===== config.mk =====
export PLATFORM = asap7
export DESIGN_NAME = spi_slave_frame_flat
export DESIGN_NICKNAME = d
export VERILOG_FILES = /design/src/rtl/spi_slave_frame_if.sv /design/src/rtl/spi_slave_frame.sv /design/src/flat_wrapper.sv
export SDC_FILE = /design/constraint.sdc
export NUM_CORES = 1
export LEC_CHECK = 0
export BUFFER_PORTS_ARGS = -buffer_cell BUFx3_ASAP7_75t_R
export CAP_MARGIN = 40
export CORE_ASPECT_RATIO = 1.5
export CORE_MARGIN = 1
export CORE_UTILIZATION = 63
export CORNER = TC
export CTS_CLUSTER_SIZE = 24
export DETAILED_ROUTE_END_ITERATION = 10
export GPL_TIMING_DRIVEN = 0
export PLACE_DENSITY = 0.89
export SLEW_MARGIN = 40
export SYNTH_ARGS = -nofsm -noshare
export SYNTH_HDL_FRONTEND = slang
export SYNTH_SLANG_ARGS = --single-unit

===== constraint.sdc =====
# times in ps, capacitances in fF
create_clock -name clk -period 430 [get_ports clk]
set_input_delay 21.5 -clock clk [delete_from_list [all_inputs] [get_ports clk]]
set_output_delay 21.5 -clock clk [all_outputs]
set_load 2 [all_outputs]

===== src/rtl/spi_slave_frame_if.sv =====
// SPI pin and frame-bus bundle for spi_slave_frame.
// The slave modport is the DUT view; the master modport is the driver side.
interface spi_slave_frame_if #(
  parameter int CMD_W  = 2,
  parameter int DATA_W = 8
);
  localparam int FRAME_W = CMD_W + DATA_W;

  logic               ss_n;
  logic               sclk;
  logic               mosi;
  logic               miso;
  logic [FRAME_W-1:0] rx_data;
  logic               rx_valid;
  logic [DATA_W-1:0]  tx_data;
  logic               tx_load;
  logic               busy;

  modport slave (
    input  ss_n, sclk, mosi, tx_data,
    output miso, rx_data, rx_valid, tx_load, busy
  );

  modport master (
    output ss_n, sclk, mosi, tx_data,
    input  miso, rx_data, rx_valid, tx_load, busy
  );
endinterface


===== src/rtl/spi_slave_frame.sv =====
// SPI mode-0 slave front end: oversamples pins in clk, assembles {cmd,data} frames, serialises read data.
// Optional SPI_FRAME_ERR_EN adds a frame_err pulse on aborts and on sclk rises after a full frame.
module spi_slave_frame #(
  parameter int CMD_W       = 2,
  parameter int DATA_W      = 8,
  parameter int SYNC_STAGES = 2
) (
  input  logic clk,
  input  logic reset,
  spi_slave_frame_if.slave bus
`ifdef SPI_FRAME_ERR_EN
  ,
  output logic frame_err
`endif
);
  localparam int FRAME_W    = CMD_W + DATA_W;
  localparam int CNT_W      = $clog2(FRAME_W + 1);
  localparam int VLD_STAGES = 1;
  localparam logic [CNT_W-1:0] CNT_CMD   = CNT_W'(CMD_W);
  localparam logic [CNT_W-1:0] CNT_TX0   = CNT_W'(CMD_W + 1);
  localparam logic [CNT_W-1:0] CNT_FRAME = CNT_W'(FRAME_W);

  typedef enum logic [2:0] {IDLE, RX_CMD, RX_DATA, TX_DATA, DONE} state_e;

  state_e                 state_q, state_d;
  logic [SYNC_STAGES-1:0] ss_sync_q, ss_sync_d;
  logic [SYNC_STAGES-1:0] sclk_sync_q, sclk_sync_d;
  logic [SYNC_STAGES-1:0] mosi_sync_q, mosi_sync_d;
  logic                   ss_n_dly_q, ss_n_dly_d;
  logic                   sclk_dly_q, sclk_dly_d;
  logic [CNT_W-1:0]       bit_cnt_q, bit_cnt_d;
  // The frame's last bit comes straight from mosi_s, so only FRAME_W-1 bits are held.
  logic [FRAME_W-2:0]     rx_shift_q, rx_shift_d;
  logic [FRAME_W-1:0]     rx_data_q, rx_data_d;
  logic [DATA_W-1:0]      tx_shift_q, tx_shift_d;
  logic                   miso_q, miso_d;
  logic                   tx_load_q, tx_load_d;
  logic [VLD_STAGES:0]    vld_pipe_q, vld_pipe_d;

  logic ss_n_s, sclk_s, mosi_s;
  logic rise, fall, ss_fall, ss_rise, abort, frame_end;
  logic [FRAME_W-1:0] shift_in;
  logic [CNT_W-1:0]   cnt_inc;

  assign ss_n_s   = ss_sync_q[SYNC_STAGES-1];
  assign sclk_s   = sclk_sync_q[SYNC_STAGES-1];
  assign mosi_s   = mosi_sync_q[SYNC_STAGES-1];
  assign rise     = sclk_s & ~sclk_dly_q;
  assign fall     = ~sclk_s & sclk_dly_q;
  assign ss_fall  = ~ss_n_s & ss_n_dly_q;
  assign ss_rise  = ss_n_s & ~ss_n_dly_q;
  assign abort    = ss_rise && (state_q inside {RX_CMD, RX_DATA, TX_DATA});
  assign shift_in = {rx_shift_q, mosi_s};
  assign cnt_inc  = bit_cnt_q + CNT_W'(1);

  always_comb begin
    ss_sync_d   = {ss_sync_q[SYNC_STAGES-2:0], bus.ss_n};
    sclk_sync_d = {sclk_sync_q[SYNC_STAGES-2:0], bus.sclk};
    mosi_sync_d = {mosi_sync_q[SYNC_STAGES-2:0], bus.mosi};
    ss_n_dly_d  = ss_n_s;
    sclk_dly_d  = sclk_s;
    state_d     = state_q;
    bit_cnt_d   = bit_cnt_q;
    rx_shift_d  = rx_shift_q;
    rx_data_d   = rx_data_q;
    tx_shift_d  = tx_shift_q;
    tx_load_d   = 1'b0;
    frame_end   = 1'b0;
    unique case (state_q)
      IDLE: begin
        if (ss_fall) begin
          state_d   = RX_CMD;
          bit_cnt_d = '0;
        end
      end
      RX_CMD, RX_DATA, TX_DATA: begin
        // Deselect wins over a coincident sclk edge.
        if (ss_rise) begin
          state_d   = IDLE;
          bit_cnt_d = '0;
        end else begin
          if (rise) begin
            rx_shift_d = shift_in[FRAME_W-2:0];
            bit_cnt_d  = cnt_inc;
            if (state_q == RX_CMD && cnt_inc == CNT_CMD) begin
              if (&shift_in[CMD_W-1:0]) begin
                state_d    = TX_DATA;
                tx_shift_d = bus.tx_data;
                tx_load_d  = 1'b1;
              end else begin
                state_d = RX_DATA;
              end
            end
            if (state_q != RX_CMD && cnt_inc == CNT_FRAME) begin
              rx_data_d = shift_in;
              frame_end = 1'b1;
              state_d   = DONE;
            end
          end
          // The fall right after the command rise leaves the MSB on miso.
          if (state_q == TX_DATA && fall && bit_cnt_q >= CNT_TX0 && bit_cnt_q < CNT_FRAME)
            tx_shift_d = tx_shift_q << 1;
        end
      end
      DONE: begin
        if (ss_rise) begin
          state_d   = IDLE;
          bit_cnt_d = '0;
        end
      end
      default: state_d = IDLE;
    endcase
    miso_d     = (state_d == TX_DATA) ? tx_shift_d[DATA_W-1] : 1'b0;
    vld_pipe_d = {vld_pipe_q[VLD_STAGES-1:0], frame_end};
  end

  always_ff @(posedge clk or negedge reset) begin
    if (!reset) begin
      ss_sync_q   <= '1;
      sclk_sync_q <= '0;
      mosi_sync_q <= '0;
      ss_n_dly_q  <= 1'b1;
      sclk_dly_q  <= 1'b0;
      state_q     <= IDLE;
      bit_cnt_q   <= '0;
      rx_shift_q  <= '0;
      rx_data_q   <= '0;
      tx_shift_q  <= '0;
      miso_q      <= 1'b0;
      tx_load_q   <= 1'b0;
      vld_pipe_q  <= '0;
    end else begin
      ss_sync_q   <= ss_sync_d;
      sclk_sync_q <= sclk_sync_d;
      mosi_sync_q <= mosi_sync_d;
      ss_n_dly_q  <= ss_n_dly_d;
      sclk_dly_q  <= sclk_dly_d;
      state_q     <= state_d;
      bit_cnt_q   <= bit_cnt_d;
      rx_shift_q  <= rx_shift_d;
      rx_data_q   <= rx_data_d;
      tx_shift_q  <= tx_shift_d;
      miso_q      <= miso_d;
      tx_load_q   <= tx_load_d;
      vld_pipe_q  <= vld_pipe_d;
    end
  end

  assign bus.miso     = miso_q;
  assign bus.rx_data  = rx_data_q;
  assign bus.rx_valid = vld_pipe_q[VLD_STAGES];
  assign bus.tx_load  = tx_load_q;
  assign bus.busy     = ~ss_n_s;

`ifdef SPI_FRAME_ERR_EN
  logic frame_err_q, frame_err_d;
  logic done_rise;

  assign done_rise   = (state_q == DONE) && rise && !ss_rise;
  assign frame_err_d = (abort && bit_cnt_q != '0) || done_rise;

  always_ff @(posedge clk or negedge reset) begin
    if (!reset) frame_err_q <= 1'b0;
    else        frame_err_q <= frame_err_d;
  end

  assign frame_err = frame_err_q;
`endif
endmodule

===== src/flat_wrapper.sv =====
// flat-port wrapper written by rule: the top's interface ports become plain ports
module spi_slave_frame_flat 
#(
  parameter int CMD_W       = 2,
  parameter int DATA_W      = 8,
  parameter int SYNC_STAGES = 2
)
  (clk, reset, bus_ss_n, bus_sclk, bus_mosi, bus_tx_data, bus_miso, bus_rx_data, bus_rx_valid, bus_tx_load, bus_busy);
  spi_slave_frame_if #(.CMD_W(CMD_W), .DATA_W(DATA_W)) bus_i ();
  input  logic clk;
  input  logic reset;
  input wire logic [$bits(bus_i.ss_n)-1:0] bus_ss_n;
  input wire logic [$bits(bus_i.sclk)-1:0] bus_sclk;
  input wire logic [$bits(bus_i.mosi)-1:0] bus_mosi;
  input wire logic [$bits(bus_i.tx_data)-1:0] bus_tx_data;
  output wire logic [$bits(bus_i.miso)-1:0] bus_miso;
  output wire logic [$bits(bus_i.rx_data)-1:0] bus_rx_data;
  output wire logic [$bits(bus_i.rx_valid)-1:0] bus_rx_valid;
  output wire logic [$bits(bus_i.tx_load)-1:0] bus_tx_load;
  output wire logic [$bits(bus_i.busy)-1:0] bus_busy;
  assign bus_i.ss_n = bus_ss_n;
  assign bus_i.sclk = bus_sclk;
  assign bus_i.mosi = bus_mosi;
  assign bus_i.tx_data = bus_tx_data;
  assign bus_miso = bus_i.miso;
  assign bus_rx_data = bus_i.rx_data;
  assign bus_rx_valid = bus_i.rx_valid;
  assign bus_tx_load = bus_i.tx_load;
  assign bus_busy = bus_i.busy;
  spi_slave_frame #(.CMD_W(CMD_W), .DATA_W(DATA_W), .SYNC_STAGES(SYNC_STAGES)) u_core (.clk(clk), .reset(reset), .bus(bus_i));
endmodule

* Word level (Yosys, flattened, before mapping) *
Index checks and enable logic that the tools add are counted.

word-level totals
  bits in registers = 46
  bits in latches = 0
  RAM bits = 0
  bits in read-only memories = 0
  input bits = 13
  output and inout bits = 14
  word-level logic and storage cells = 82
  memories kept = 0

operators by class
  $add $sub $neg = 1
  multipliers = 0
  divide/modulo/power cells = 0
  $lt $le $gt $ge = 2
  eq/ne operators = 11
  shift operators = 0
  muxes and demuxes = 29
  bitwise operators = 9
  reduce and logical (&&, ||, !) cells = 16

operator list
  operator                                                                 number
  8-bit 2-to-1 mux                                                         6
  3-bit 2-to-1 mux                                                         6
  4-bit 2-to-1 mux                                                         4
  4-bit case mux with 3 select lines                                       1
  1-bit 2-to-1 mux                                                         11
  3-bit by 2-bit equality test with 1-bit output, second input constant    3
  3-bit case mux with 3 select lines                                       1
  4-bit AND reduction                                                      2
  3-bit by 1-bit inequality test with 1-bit output, second input constant  2
  2-bit nonzero test                                                       3
  1-bit logical AND                                                        5
  1-bit inverter                                                           5
  5-bit AND reduction                                                      1
  4-bit by 1-bit adder with 4-bit output, second input constant            1
  1-bit AND                                                                4
  4-bit by 2-bit equality test with 1-bit output, second input constant    1
  4-bit equality test, second input constant                               1
  4-bit by 2-bit >= comparator with 1-bit output, second input constant    1
  4-bit less-than comparator, second input constant                        1
  2-bit by 1-bit inequality test with 1-bit output, second input constant  2
  3-bit by 1-bit equality test with 1-bit output, second input constant    1
  3-bit equality test, second input constant                               1
  3-bit zero test                                                          1
  3-bit AND reduction                                                      1
  3 further kinds                                                          3

* Logic depth before layout (Yosys ltp) *
Gate-level depths: netlist of the first run.

  word-level depth = 10
  mapped depth = 7
  depth with buffers taken out = 5

* Worst setup path before layout of the first run *
No wires, ideal clock.

  path type = register to register
  start = register u_core.state_q[0]
  end = register u_core.bit_cnt_q[1]
  setup time = 18.6 ps
  arrival time = 250.5 ps
  required time = 411.4 ps
  slack = 160.9 ps
  stages on the path, launching flop included = 8
  buffers on the path = 2
  period minus slack after synthesis = 269.1 ps
  path through = DFFASRHQNx1 -> NAND2x1 -> OA211x2 -> BUFx4f -> AND3x1 -> BUFx2 -> AND3x1 -> OR2x2

on the way
  word-level cells in the longest chain between the ends = 4
  elaborated cells on any way between the ends = 12
  those cells by class = eq/ne (7); mux (1); reduce/logical (4)

RTL lines
  item                                                                                                              line                    RTL
  from (decl)                                                                                                       spi_slave_frame.sv:25   state_e state_q, state_d;
  from (signal assigned)                                                                                            spi_slave_frame.sv:138  state_q <= state_d;
  3-bit by 2-bit equality test with 1-bit output or 3-bit by 1-bit equality test with 1-bit output (tied branches)  --
  3-bit OR reduction                                                                                                spi_slave_frame.sv:69   unique case (state_q)
  3-bit by 1-bit inequality test with 1-bit output (no line) or 3-bit nonzero test (tied branches)                  --
  4-bit AND reduction (no line)                                                                                     --
  to (signal assigned)                                                                                              spi_slave_frame.sv:139  bit_cnt_q <= bit_cnt_d;
  to (decl)                                                                                                         spi_slave_frame.sv:31   logic [CNT_W-1:0] bit_cnt_q, bit_cnt_d;

Several ways; a longest one is shown, not always the timed one.
A chain may end at the register's enable or synchronous reset.

* Final worst setup path of the first run *
Same ends and word-level chain as after synthesis.

==> impl_metrics.ini, run 1 <==
[placement]
io_buffers = 26
place.gp.congestion = 0.513
dp_slack_ps = 140
dp_hpwl_um = 381
post_dp_cell_area_um2 = 37.7

[setup_path]
worstPathRequired_ps = 470
r2r_cells = 7
worst_ep_arrival_time_ps = 343
r2r_start = u_core.state_q[0]
r2r-end = u_core.bit_cnt_q[1]
crit_path_max_fanout = 10
rrSetupSlack_ps = 128
crit_type = flop to flop
critPathLaunchType = flop
worst_setup_path_end_kind = flop

[cells_and_area]
diodes = 0
num-nets-final = 311
drive_gt1_share_pct = 35.5
fillers = 191
regArea_um2 = 17.4
design_area_um2 = 40.6
multi_input_comb_area_um2 = 11.4
syn2layout_area_growth_pct = 28.2

[logic_synthesis]
yosysSeqAreaShare_pct = 55.1
ys_seq_elements = 46
synth_warnings = 1
synthArstFlopShare_pct = 100
yosys.cell_types.count = 35
avgSynthCellArea_um2 = 0.161
synth_ff_type = DFFASRHQNx1
netlist_area_um2 = 31.7
synth_common_cells = DFFASRHQNx1, INVx1, NAND2x1
yosysTopAreaCell = DFFASRHQNx1
post-synth-top-area-fraction_pct = 55.1
synth.most_common_cell = DFFASRHQNx1
netlist_instances = 196
synth.top_cells.by_area = DFFASRHQNx1, AOI21x1, INVx1

[clock_network]
clock_sinks = 46
postCtsSetupBuffers = 0
clk_pin_slew_ps = 41
cts-root-buf = BUFx2
clock_path_buffers = 2
tritoncts = built
htreeDepth = 2
cts_buffers = 5
clkLatencyLatePin_ps = 57

[hold_path]
whs_endpoint = u_core.ss_sync_q[0]
hold_class = input port to flop
whs_path_depth = 4
min-delay-start = bus_ss_n

[floorplanning]
start_util_pct = 66.1
rows = 31
fp.dieW_um = 7.79
fp.dieH_um = 10.7
io_pins = 27
die-area_um2 = 83.2
coreArea_um2 = 47.9

[power]
p_per_area_nw_per_um2 = 6220
peakVddDrop_mv = 5.34
power_leakage_uw = 0.0300
power_uw = 253

[detailed_routing]
drc_errors = 0
route.m4.wl_um = 51
viasPerCell = 6.07
firstDrtPassIters = 2
wl_um = 573
m3_length_um = 331
wl_m2_um = 171
drt_iter0_markers = 27
wl_per_cell_um = 1.59
vias = 2190
final_antenna_net_count = 0

[sta]
clock-skew-final_ps = 5.97
final-hold-violation-count = 0
setup_violations = 0
rsz0062_at_grt = no
min_period_ps = 302
fin_ws_ps = 128
maxSlewViolCount = 0
slew_headroom_pct = 78.3
tightestPinTransition_ps = 69.6
tns_ps = 0
post-route-period-util_pct = 70.3
max_freq_mhz = 3310

[global_route]
grt_max_degree = 44
track_usage_pct = 9.03
grt_pass1_wl_um = 946
grt_pass1_vias = 2141
overflow = 0

[run_status]
status = finished clean

[flow_run]
cap_violations = 0
[critical path, cell delays in order, from the launching register on]
cell         delay, ps
DFFASRHQNx1         87
NAND2x1             33
OA211x2             31
BUFx4f              25
AND3x1              26
BUFx2               32
AND3x1              30
OR2x2               20
[sequential cells by signal (all words and copies together), names as in the netlist]
signal / count
u_core.ss_sync_q: 2
u_core.bus.miso: 1
u_core.vld_pipe_q: 2
u_core.bus.tx_load: 1
u_core.sclk_sync_q: 2
u_core.bit_cnt_q: 4
u_core.bus.rx_data: 10
u_core.tx_shift_q: 8
u_core.ss_n_dly_q: 1
u_core.rx_shift_q: 9
u_core.sclk_dly_q: 1
u_core.mosi_sync_q: 2
u_core.state_q: 3
[how the worst max path moves through the flow]
stage | startpoint | cells after the start | end | slack [ps]
floorplan | u_core.state_q[0] | 7 | u_core.bit_cnt_q[1] | 161
global placement | u_core.state_q[0] | 7 | u_core.bit_cnt_q[1] | 143
detailed placement | u_core.state_q[0] | 7 | u_core.bit_cnt_q[1] | 140
CTS | u_core.state_q[0] | 7 | u_core.bit_cnt_q[1] | 131
global route | u_core.state_q[0] | 7 | u_core.bit_cnt_q[1] | 120
finish | u_core.state_q[0] | 7 | u_core.bit_cnt_q[1] | 128
[cell type report]
| cell class | instances | share of cell area (%) |
|---|---|---|
| plain buffers | 10 | 2.73 |
| repair buffers | 50 | 10.6 |
| multi-input cells | 104 | 28.2 |
| clock buffers | 7 | 1.83 |
| inverters | 35 | 3.99 |
| well taps | 62 | 4.46 |
| flip-flops and latches | 46 | 43.0 |
| clock inverters | 1 | 0.216 |
| tie cells | 46 | 4.96 |
[layer usage]
| layer | vias up | share of wire [%] | track usage (%) |
|---|---|---|---|
| M6 | 0 | 0 | 0 |
| M2 | 1204 | 30 | 17.3 |
| M5 | 0 | 3.5 | 2.93 |
| M1 | 818 | - | - |
| M7 | - | 0 | 0 |
| M3 | 142 | 58 | 21.2 |
| M4 | 26 | 8.9 | 2.20 |
[cell usage in the layout (no fill, tap or decap), drive strengths merged, types with 3 or more instances in the layout]
cell	instances
AND2	11
AND3	7
AND4	3
AND5	4
AO22	6
AO32	8
AOI21	15
BUF	67
DFFASRHQN	46
INV	36
NAND2	16
NOR2	3
OA21	11
OA211	5
TIEHI	46
[report_power, final]
group / total (uW) / internal (uW) / switching [uW]
combinational: 53.3 / 24.6 / 28.7
clock: 71.4 / 30.5 / 40.9
sequential: 128 / 111 / 16.8
total: 253 / 166 / 86.4
[metrics by stage]
step           hold slack (ps)  cells  utilization, %
2_1_floorplan            -5.17    241               -
4_1_cts                   7.14    359            83.8
3_3_place_gp              25.5    329            78.7
3_5_place_dp              25.6    329            78.7
6_report                  9.01    361            84.7
5_1_grt                   5.44    361            84.7
[logic make-up (layout without fill, tap and decap cells)]
logic type             after synthesis  after routing  share of synthesized area (%)
buffers and inverters               45            103                           8.61
AOI/OAI and AO/OA                   53             53                           19.9
DFF                                 46             46                           55.1
other                                1             46                          0.138
and+or+nand+nor                     51             51                           16.2
[timing repair]
action	in CTS	in global routing
hold endpoints to repair	53	0
resized for setup	0	0
hold buffers	22	0
(Power assumes the default switching activity.)
==> run 2, diff against run 1 <==
--- a/config.mk
+++ b/config.mk
@@ -9,12 +9,12 @@
 export CAP_MARGIN = 40
 export CORE_ASPECT_RATIO = 1.5
 export CORE_MARGIN = 1
-export CORE_UTILIZATION = 63
+export CORE_UTILIZATION = 53
 export CORNER = TC
 export CTS_CLUSTER_SIZE = 24
 export DETAILED_ROUTE_END_ITERATION = 10
 export GPL_TIMING_DRIVEN = 0
-export PLACE_DENSITY = 0.89
+export PLACE_DENSITY = 0.81
 export SLEW_MARGIN = 40
 export SYNTH_ARGS = -nofsm -noshare
 export SYNTH_HDL_FRONTEND = slang
==> constraint.sdc (replaced) <==
# times in ps, capacitances in fF
create_clock -name clk -period 250 [get_ports clk]
set_input_delay 12.5 -clock clk [delete_from_list [all_inputs] [get_ports clk]]
set_output_delay 12.5 -clock clk [all_outputs]
set_load 2 [all_outputs]
==> run 2 against run 1 <==
  * The flow now finishes with violations (setup timing)
  * First-iteration DRC count rose by 52%
  * Non-clock buffer count rose by 36
  * Clock power rose by 43%
  * Clock skew rose by 0.055 ps
  * Total power rose by 80%
  * Fmax rose by 14%
  * Via count rose by 8.8%
  * Hold slack got worse by 7.7 ps
  * Core utilization fell by 5.6 points
  * Wire length rose by 17%
  * Critical path depth fell by 2
  * Critical path type unchanged
  * Critical endpoint is now u_core.bus.rx_data[0]
  * Highest routed layer unchanged
==> impl_metrics.ini, run 2 (synthesis gave the netlist of run 1 again) <==
[run_status]
status = finished with violations
violations = setup timing

[sta]
maxSlewViolCount = 0
clock-skew-final_ps = 6.02
rsz0062_at_grt = yes
post-route-period-util_pct = 106
fin_ws_ps = -15.1
tightestPinTransition_ps = 62.3
whs_ps = 1.35
setup_violations = 28
slew_headroom_pct = 80.5
tns_ps = -193
min_period_ps = 265
final-hold-violation-count = 0
max_freq_mhz = 3770

[hold_path]
hold_class = input port to flop
min-delay-start = bus_tx_data[0]

[setup_path]
critPathLaunchType = flop
worst_setup_path_end_kind = flop
worst_ep_arrival_time_ps = 307
crit_type = flop to flop
r2r_start = u_core.state_q[0]
rrSetupSlack_ps = -15
cp_num_buf_inv = 1
crit_start = u_core.state_q[0]
crit_chain = NAND2x1, OA211x2, AND4x2, BUFx6f, OA21x2
crit_path_max_fanout = 6
cp_top_family = flip-flops
worstPathRequired_ps = 292
crit_path_top_delay_cell = DFFASRHQNx1
cpPeakStageDelay_ps = 79

[cells_and_area]
largest_register_ffs = 10
final_common_cell = BUFx3
layout.cells.non_filler = 403
syn2layout_area_growth_pct = 43.8
design_area_um2 = 45.5
drive_gt1_share_pct = 44.5
final_util_pct = 79.1
num-nets-final = 347
layout_common_cells = BUFx3, DFFASRHQNx1, TIEHIx1
diodes = 0

[placement]
post_dp_cell_area_um2 = 38.5
place.gp.congestion = 0.529
io_buffers = 26
dp_hpwl_um = 374
dp_cells = 335

[detailed_routing]
firstDrtPassIters = 4
vias = 2382
wl_per_cell_um = 1.66
final_antenna_net_count = 0
wl_um = 669
route.m4.wl_um = 55
m3_length_um = 385
drt_iter0_markers = 41
viasPerCell = 5.91
wl_m2_um = 203
drc_errors = 0

[floorplanning]
fp.dieW_um = 8.31
rows = 34
fp.dieH_um = 11.5
start_util_pct = 55.0
coreArea_um2 = 57.5
io_pins = 27
die-area_um2 = 95.3

[power]
p_per_area_nw_per_um2 = 9990
peakVddDrop_mv = 3.22
power_leakage_uw = 0.0384

[clock_network]
cts_buffers = 5
tritoncts = built
htreeDepth = 2
clock_sinks = 46
clkLatencyLatePin_ps = 58
clock_path_buffers = 2
clk_pin_slew_ps = 46
cts-root-buf = BUFx2

[flow_run]
cap_violations = 0

[global_route]
grt_pass1_wl_um = 1030
overflow = 0
grt_max_degree = 44
track_usage_pct = 8.42
grt_pass1_vias = 2233
run 2: cell type report:
| cell class | count | area, um2 |
|---|---|---|
| flip-flops and latches | 46 | 17.4 |
| clock buffers | 5 | 0.365 |
| plain buffers | 8 | 0.933 |
| fillers | 252 | 12.0 |
| multi-input cells | 104 | 12.7 |
| well taps | 68 | 1.98 |
| clock inverters | 3 | 0.248 |
| inverters | 35 | 1.65 |
| repair buffers | 88 | 8.15 |
| tie cells | 46 | 2.01 |
run 2: what timing repair did:
item | CTS | global route
pin swaps | 20 | 17
hold buffers | 26 | 1
setup buffers | 24 | 5
endpoints found under the hold margin | 57 | 2
setup endpoints to repair | 33 | 33
cloned | 2 | 1
gates resized for setup | 13 | 8
run 2: worst reg2reg max path, stage by stage (launching register included):
cell         delay [ps]
DFFASRHQNx1          79
NAND2x1              23
OA211x2              41
AND4x2               56
BUFx6f               29
OA21x2               23
run 2: through the flow:
| stage | total power (uW) | setup slack [ps] |
|---|---|---|
| floorplan | 294 | -14.3 |
| global placement | 311 | -28.2 |
| detailed placement | 312 | -30.4 |
| CTS | 445 | -11.5 |
| global route | 467 | -18.2 |
| finish | 454 | -15.1 |
run 2: layer usage:
layer  vias to the layer above  part of all wire (%)  track usage [%]
M1                         890                     -                -
M2                        1327                    30             16.7
M3                         141                    58             19.2
M4                          24                   8.2             2.08
M5                           0                   3.6             2.67
M6                           0                     0                0
M7                           -                     0                0
run 2: path summary, 6_finish.rpt:
check / to / cells after the start
setup / recovery: u_core.bus.rx_data[0] / 5
hold / removal: u_core.tx_shift_q[0] / 4
setup reg to reg: u_core.bus.rx_data[0] / 5
hold reg to reg: u_core.mosi_sync_q[1] / 1
max in group asynchronous: u_core.bit_cnt_q[2] / 9
min in group asynchronous: u_core.bus.rx_data[5] / 6
run 2: power breakdown:
part / internal [uW] / total [uW] / leakage (uW) / switching (uW)
clock network: 26.3 / 102 / 0.000622 / 76.0
logic: 69.9 / 132 / 0.0305 / 62.6
registers: 191 / 220 / 0.00727 / 28.9
total: 287 / 454 / 0.0384 / 167
==> run 3, diff against run 2 <==
--- a/config.mk
+++ b/config.mk
@@ -9,12 +9,13 @@
 export CAP_MARGIN = 40
 export CORE_ASPECT_RATIO = 1.5
 export CORE_MARGIN = 1
-export CORE_UTILIZATION = 53
+export CORE_UTILIZATION = 35
 export CORNER = TC
 export CTS_CLUSTER_SIZE = 24
 export DETAILED_ROUTE_END_ITERATION = 10
 export GPL_TIMING_DRIVEN = 0
-export PLACE_DENSITY = 0.81
+export PLACE_DENSITY = 0.59
+export SKIP_LAST_GASP = 1
 export SLEW_MARGIN = 40
 export SYNTH_ARGS = -nofsm -noshare
 export SYNTH_HDL_FRONTEND = slang
==> run 3 against run 2 <==
  * The run still ends with setup timing unresolved
  * First-iteration DRC count down 41%
  * Clock power up 37%
  * Design area up 0.16%
  * Clock-buffer cell count up 2
  * Sequential power up 2%
  * Critical path depth unchanged
  * Highest routed layer unchanged
  * Setup slack better by 12 ps
  * Via count down 5.0%
  * Total power up 7.6%
  * Largest power group unchanged
==> impl_metrics.ini, run 3 (synthesis gave the netlist of run 1 again) <==
[run_status]
status = finished with violations
violations = setup timing

[placement]
dp_hpwl_um = 390
place.gp.congestion = 0.547
io_buffers = 26
dp_cells = 351

[cells_and_area]
fillers = 461
final_common_cell = BUFx3
regArea_um2 = 17.4
layout.cells.non_filler = 415
diodes = 0
syn2layout_area_growth_pct = 44.0
largest_register_ffs = 10
drive_gt1_share_pct = 44.7
layout_common_cells = BUFx3, DFFASRHQNx1, TIEHIx1
final_util_pct = 52.0
num-nets-final = 343
multi_input_comb_area_um2 = 12.7

[global_route]
track_usage_pct = 6.10
grt_pass1_vias = 2192
grt_max_degree = 44
grt_pass1_wl_um = 1020
overflow = 0

[sta]
fin_ws_ps = -3.61
slew_headroom_pct = 59.3
setup_violations = 9
maxSlewViolCount = 0
post-route-period-util_pct = 101
tightestPinTransition_ps = 130
clock-skew-final_ps = 3.93
min_period_ps = 254
final-hold-violation-count = 0
max_freq_mhz = 3940
rsz0062_at_grt = yes

[setup_path]
rrSetupSlack_ps = -4
worst_setup_path_end_kind = flop
crit_path_max_fanout = 5
r2r_cells = 5
r2r_start = u_core.sclk_sync_q[1]
endpoint = u_core.bus.rx_data[0]
critPathLaunchType = flop
crit_type = flop to flop
r2r-end = u_core.bus.rx_data[0]
worstPathRequired_ps = 293
crit_start = u_core.sclk_sync_q[1]
worst_ep_arrival_time_ps = 297

[clock_network]
cts_buffers = 5
clock_path_buffers = 2
cts-root-buf = BUFx4
clkLatencyLatePin_ps = 59
clk_pin_slew_ps = 26
clock_sinks = 46
tritoncts = built
htreeDepth = 2

[hold_path]
whs_path_depth = 4
hold_class = input port to flop

[power]
sw_frac_of_total_pct = 33.2
power_uw = 489
p_seq_share_pct = 45.7
peakVddDrop_mv = 4.13
p_int_uw = 327
power_leakage_uw = 0.0377
p_sw_uw = 162
p_clk_share_pct = 28.6
comb_power_share_pct = 25.6
p_per_area_nw_per_um2 = 10700

[detailed_routing]
viasPerCell = 5.46
firstDrtPassIters = 4
wl_per_cell_um = 1.49
drt_iter0_markers = 24
final_antenna_net_count = 0
vias = 2264
wl_um = 618
drc_errors = 0

[floorplanning]
rows = 42
coreArea_um2 = 87.6
start_util_pct = 36.1
io_pins = 27
fp.dieW_um = 9.76
fp.dieH_um = 13.6
die-area_um2 = 133

[flow_run]
cap_violations = 0
==> run 3: how the worst min path moves through the flow <==
stage,startpoint,end,slack (ps)
6_report,bus_tx_data[0],u_core.tx_shift_q[0],6
5_1_grt,bus_tx_data[0],u_core.tx_shift_q[0],3
2_1_floorplan,reset,u_core.ss_n_dly_q,-14
3_5_place_dp,bus_ss_n,u_core.ss_sync_q[0],17
3_3_place_gp,bus_sclk,u_core.sclk_sync_q[0],17
4_1_cts,bus_tx_data[7],u_core.tx_shift_q[7],1
==> run 3: metrics by stage <==
| step | setup TNS [ps] | instance area, um2 | hold slack (ps) | setup slack (ps) |
|---|---|---|---|---|
| 2_1_floorplan | -157 | 34.2 | -14.2 | -14.3 |
| 3_3_place_gp | -637 | 39.0 | 16.6 | -29.8 |
| 3_5_place_dp | -643 | 39.0 | 16.6 | -30.2 |
| 4_1_cts | -36.4 | 44.7 | 1.48 | -3.87 |
| 5_1_grt | -123 | 45.6 | 2.87 | -10.1 |
| 6_report | -22.4 | 45.6 | 6.09 | -3.61 |
==> run 3: area by class of cell <==
class	count	share of cell area [%]
inverters	35	3.61
tie cells	46	4.41
well taps	84	5.37
clock buffers	7	1.95
plain buffers	8	2.05
repair buffers	84	16.2
clock inverters	1	0.192
multi-input cells	104	27.9
flip-flops and latches	46	38.3
==> run 3: power by group through the flow <==
stage | combinational [uW] | sequential [uW] | clock (uW)
floorplan | 68.9 | 225 | 0
global placement | 83.8 | 228 | 0
detailed placement | 84.3 | 228 | 0
CTS | 121 | 220 | 145
global route | 132 | 226 | 150
finish | 125 | 224 | 140
==> run 3: critical path, cell delays in order (launching register included) <==
cell	delay [ps]
DFFASRHQNx1	72
INVx3	17
AND5x2	46
AND4x2	52
BUFx6f	28
OA21x2	23
==> run 3: timing repair <==
action	in CTS	in global routing
pin swaps	13	12
setup endpoints to repair	33	27
gates resized for setup	15	10
setup buffers	24	5
endpoints found under the hold margin	56	1
gates cloned	3	0
hold buffers	25	1
==> run 3: per-layer routing <==
layer,vias up,wire length (um),track usage [%]
M1,882,-,-
M2,1273,220,11.5
M3,86,344,13.7
M4,23,28,1.56
M5,0,25,2.86
M6,0,0,0
M7,-,0,0
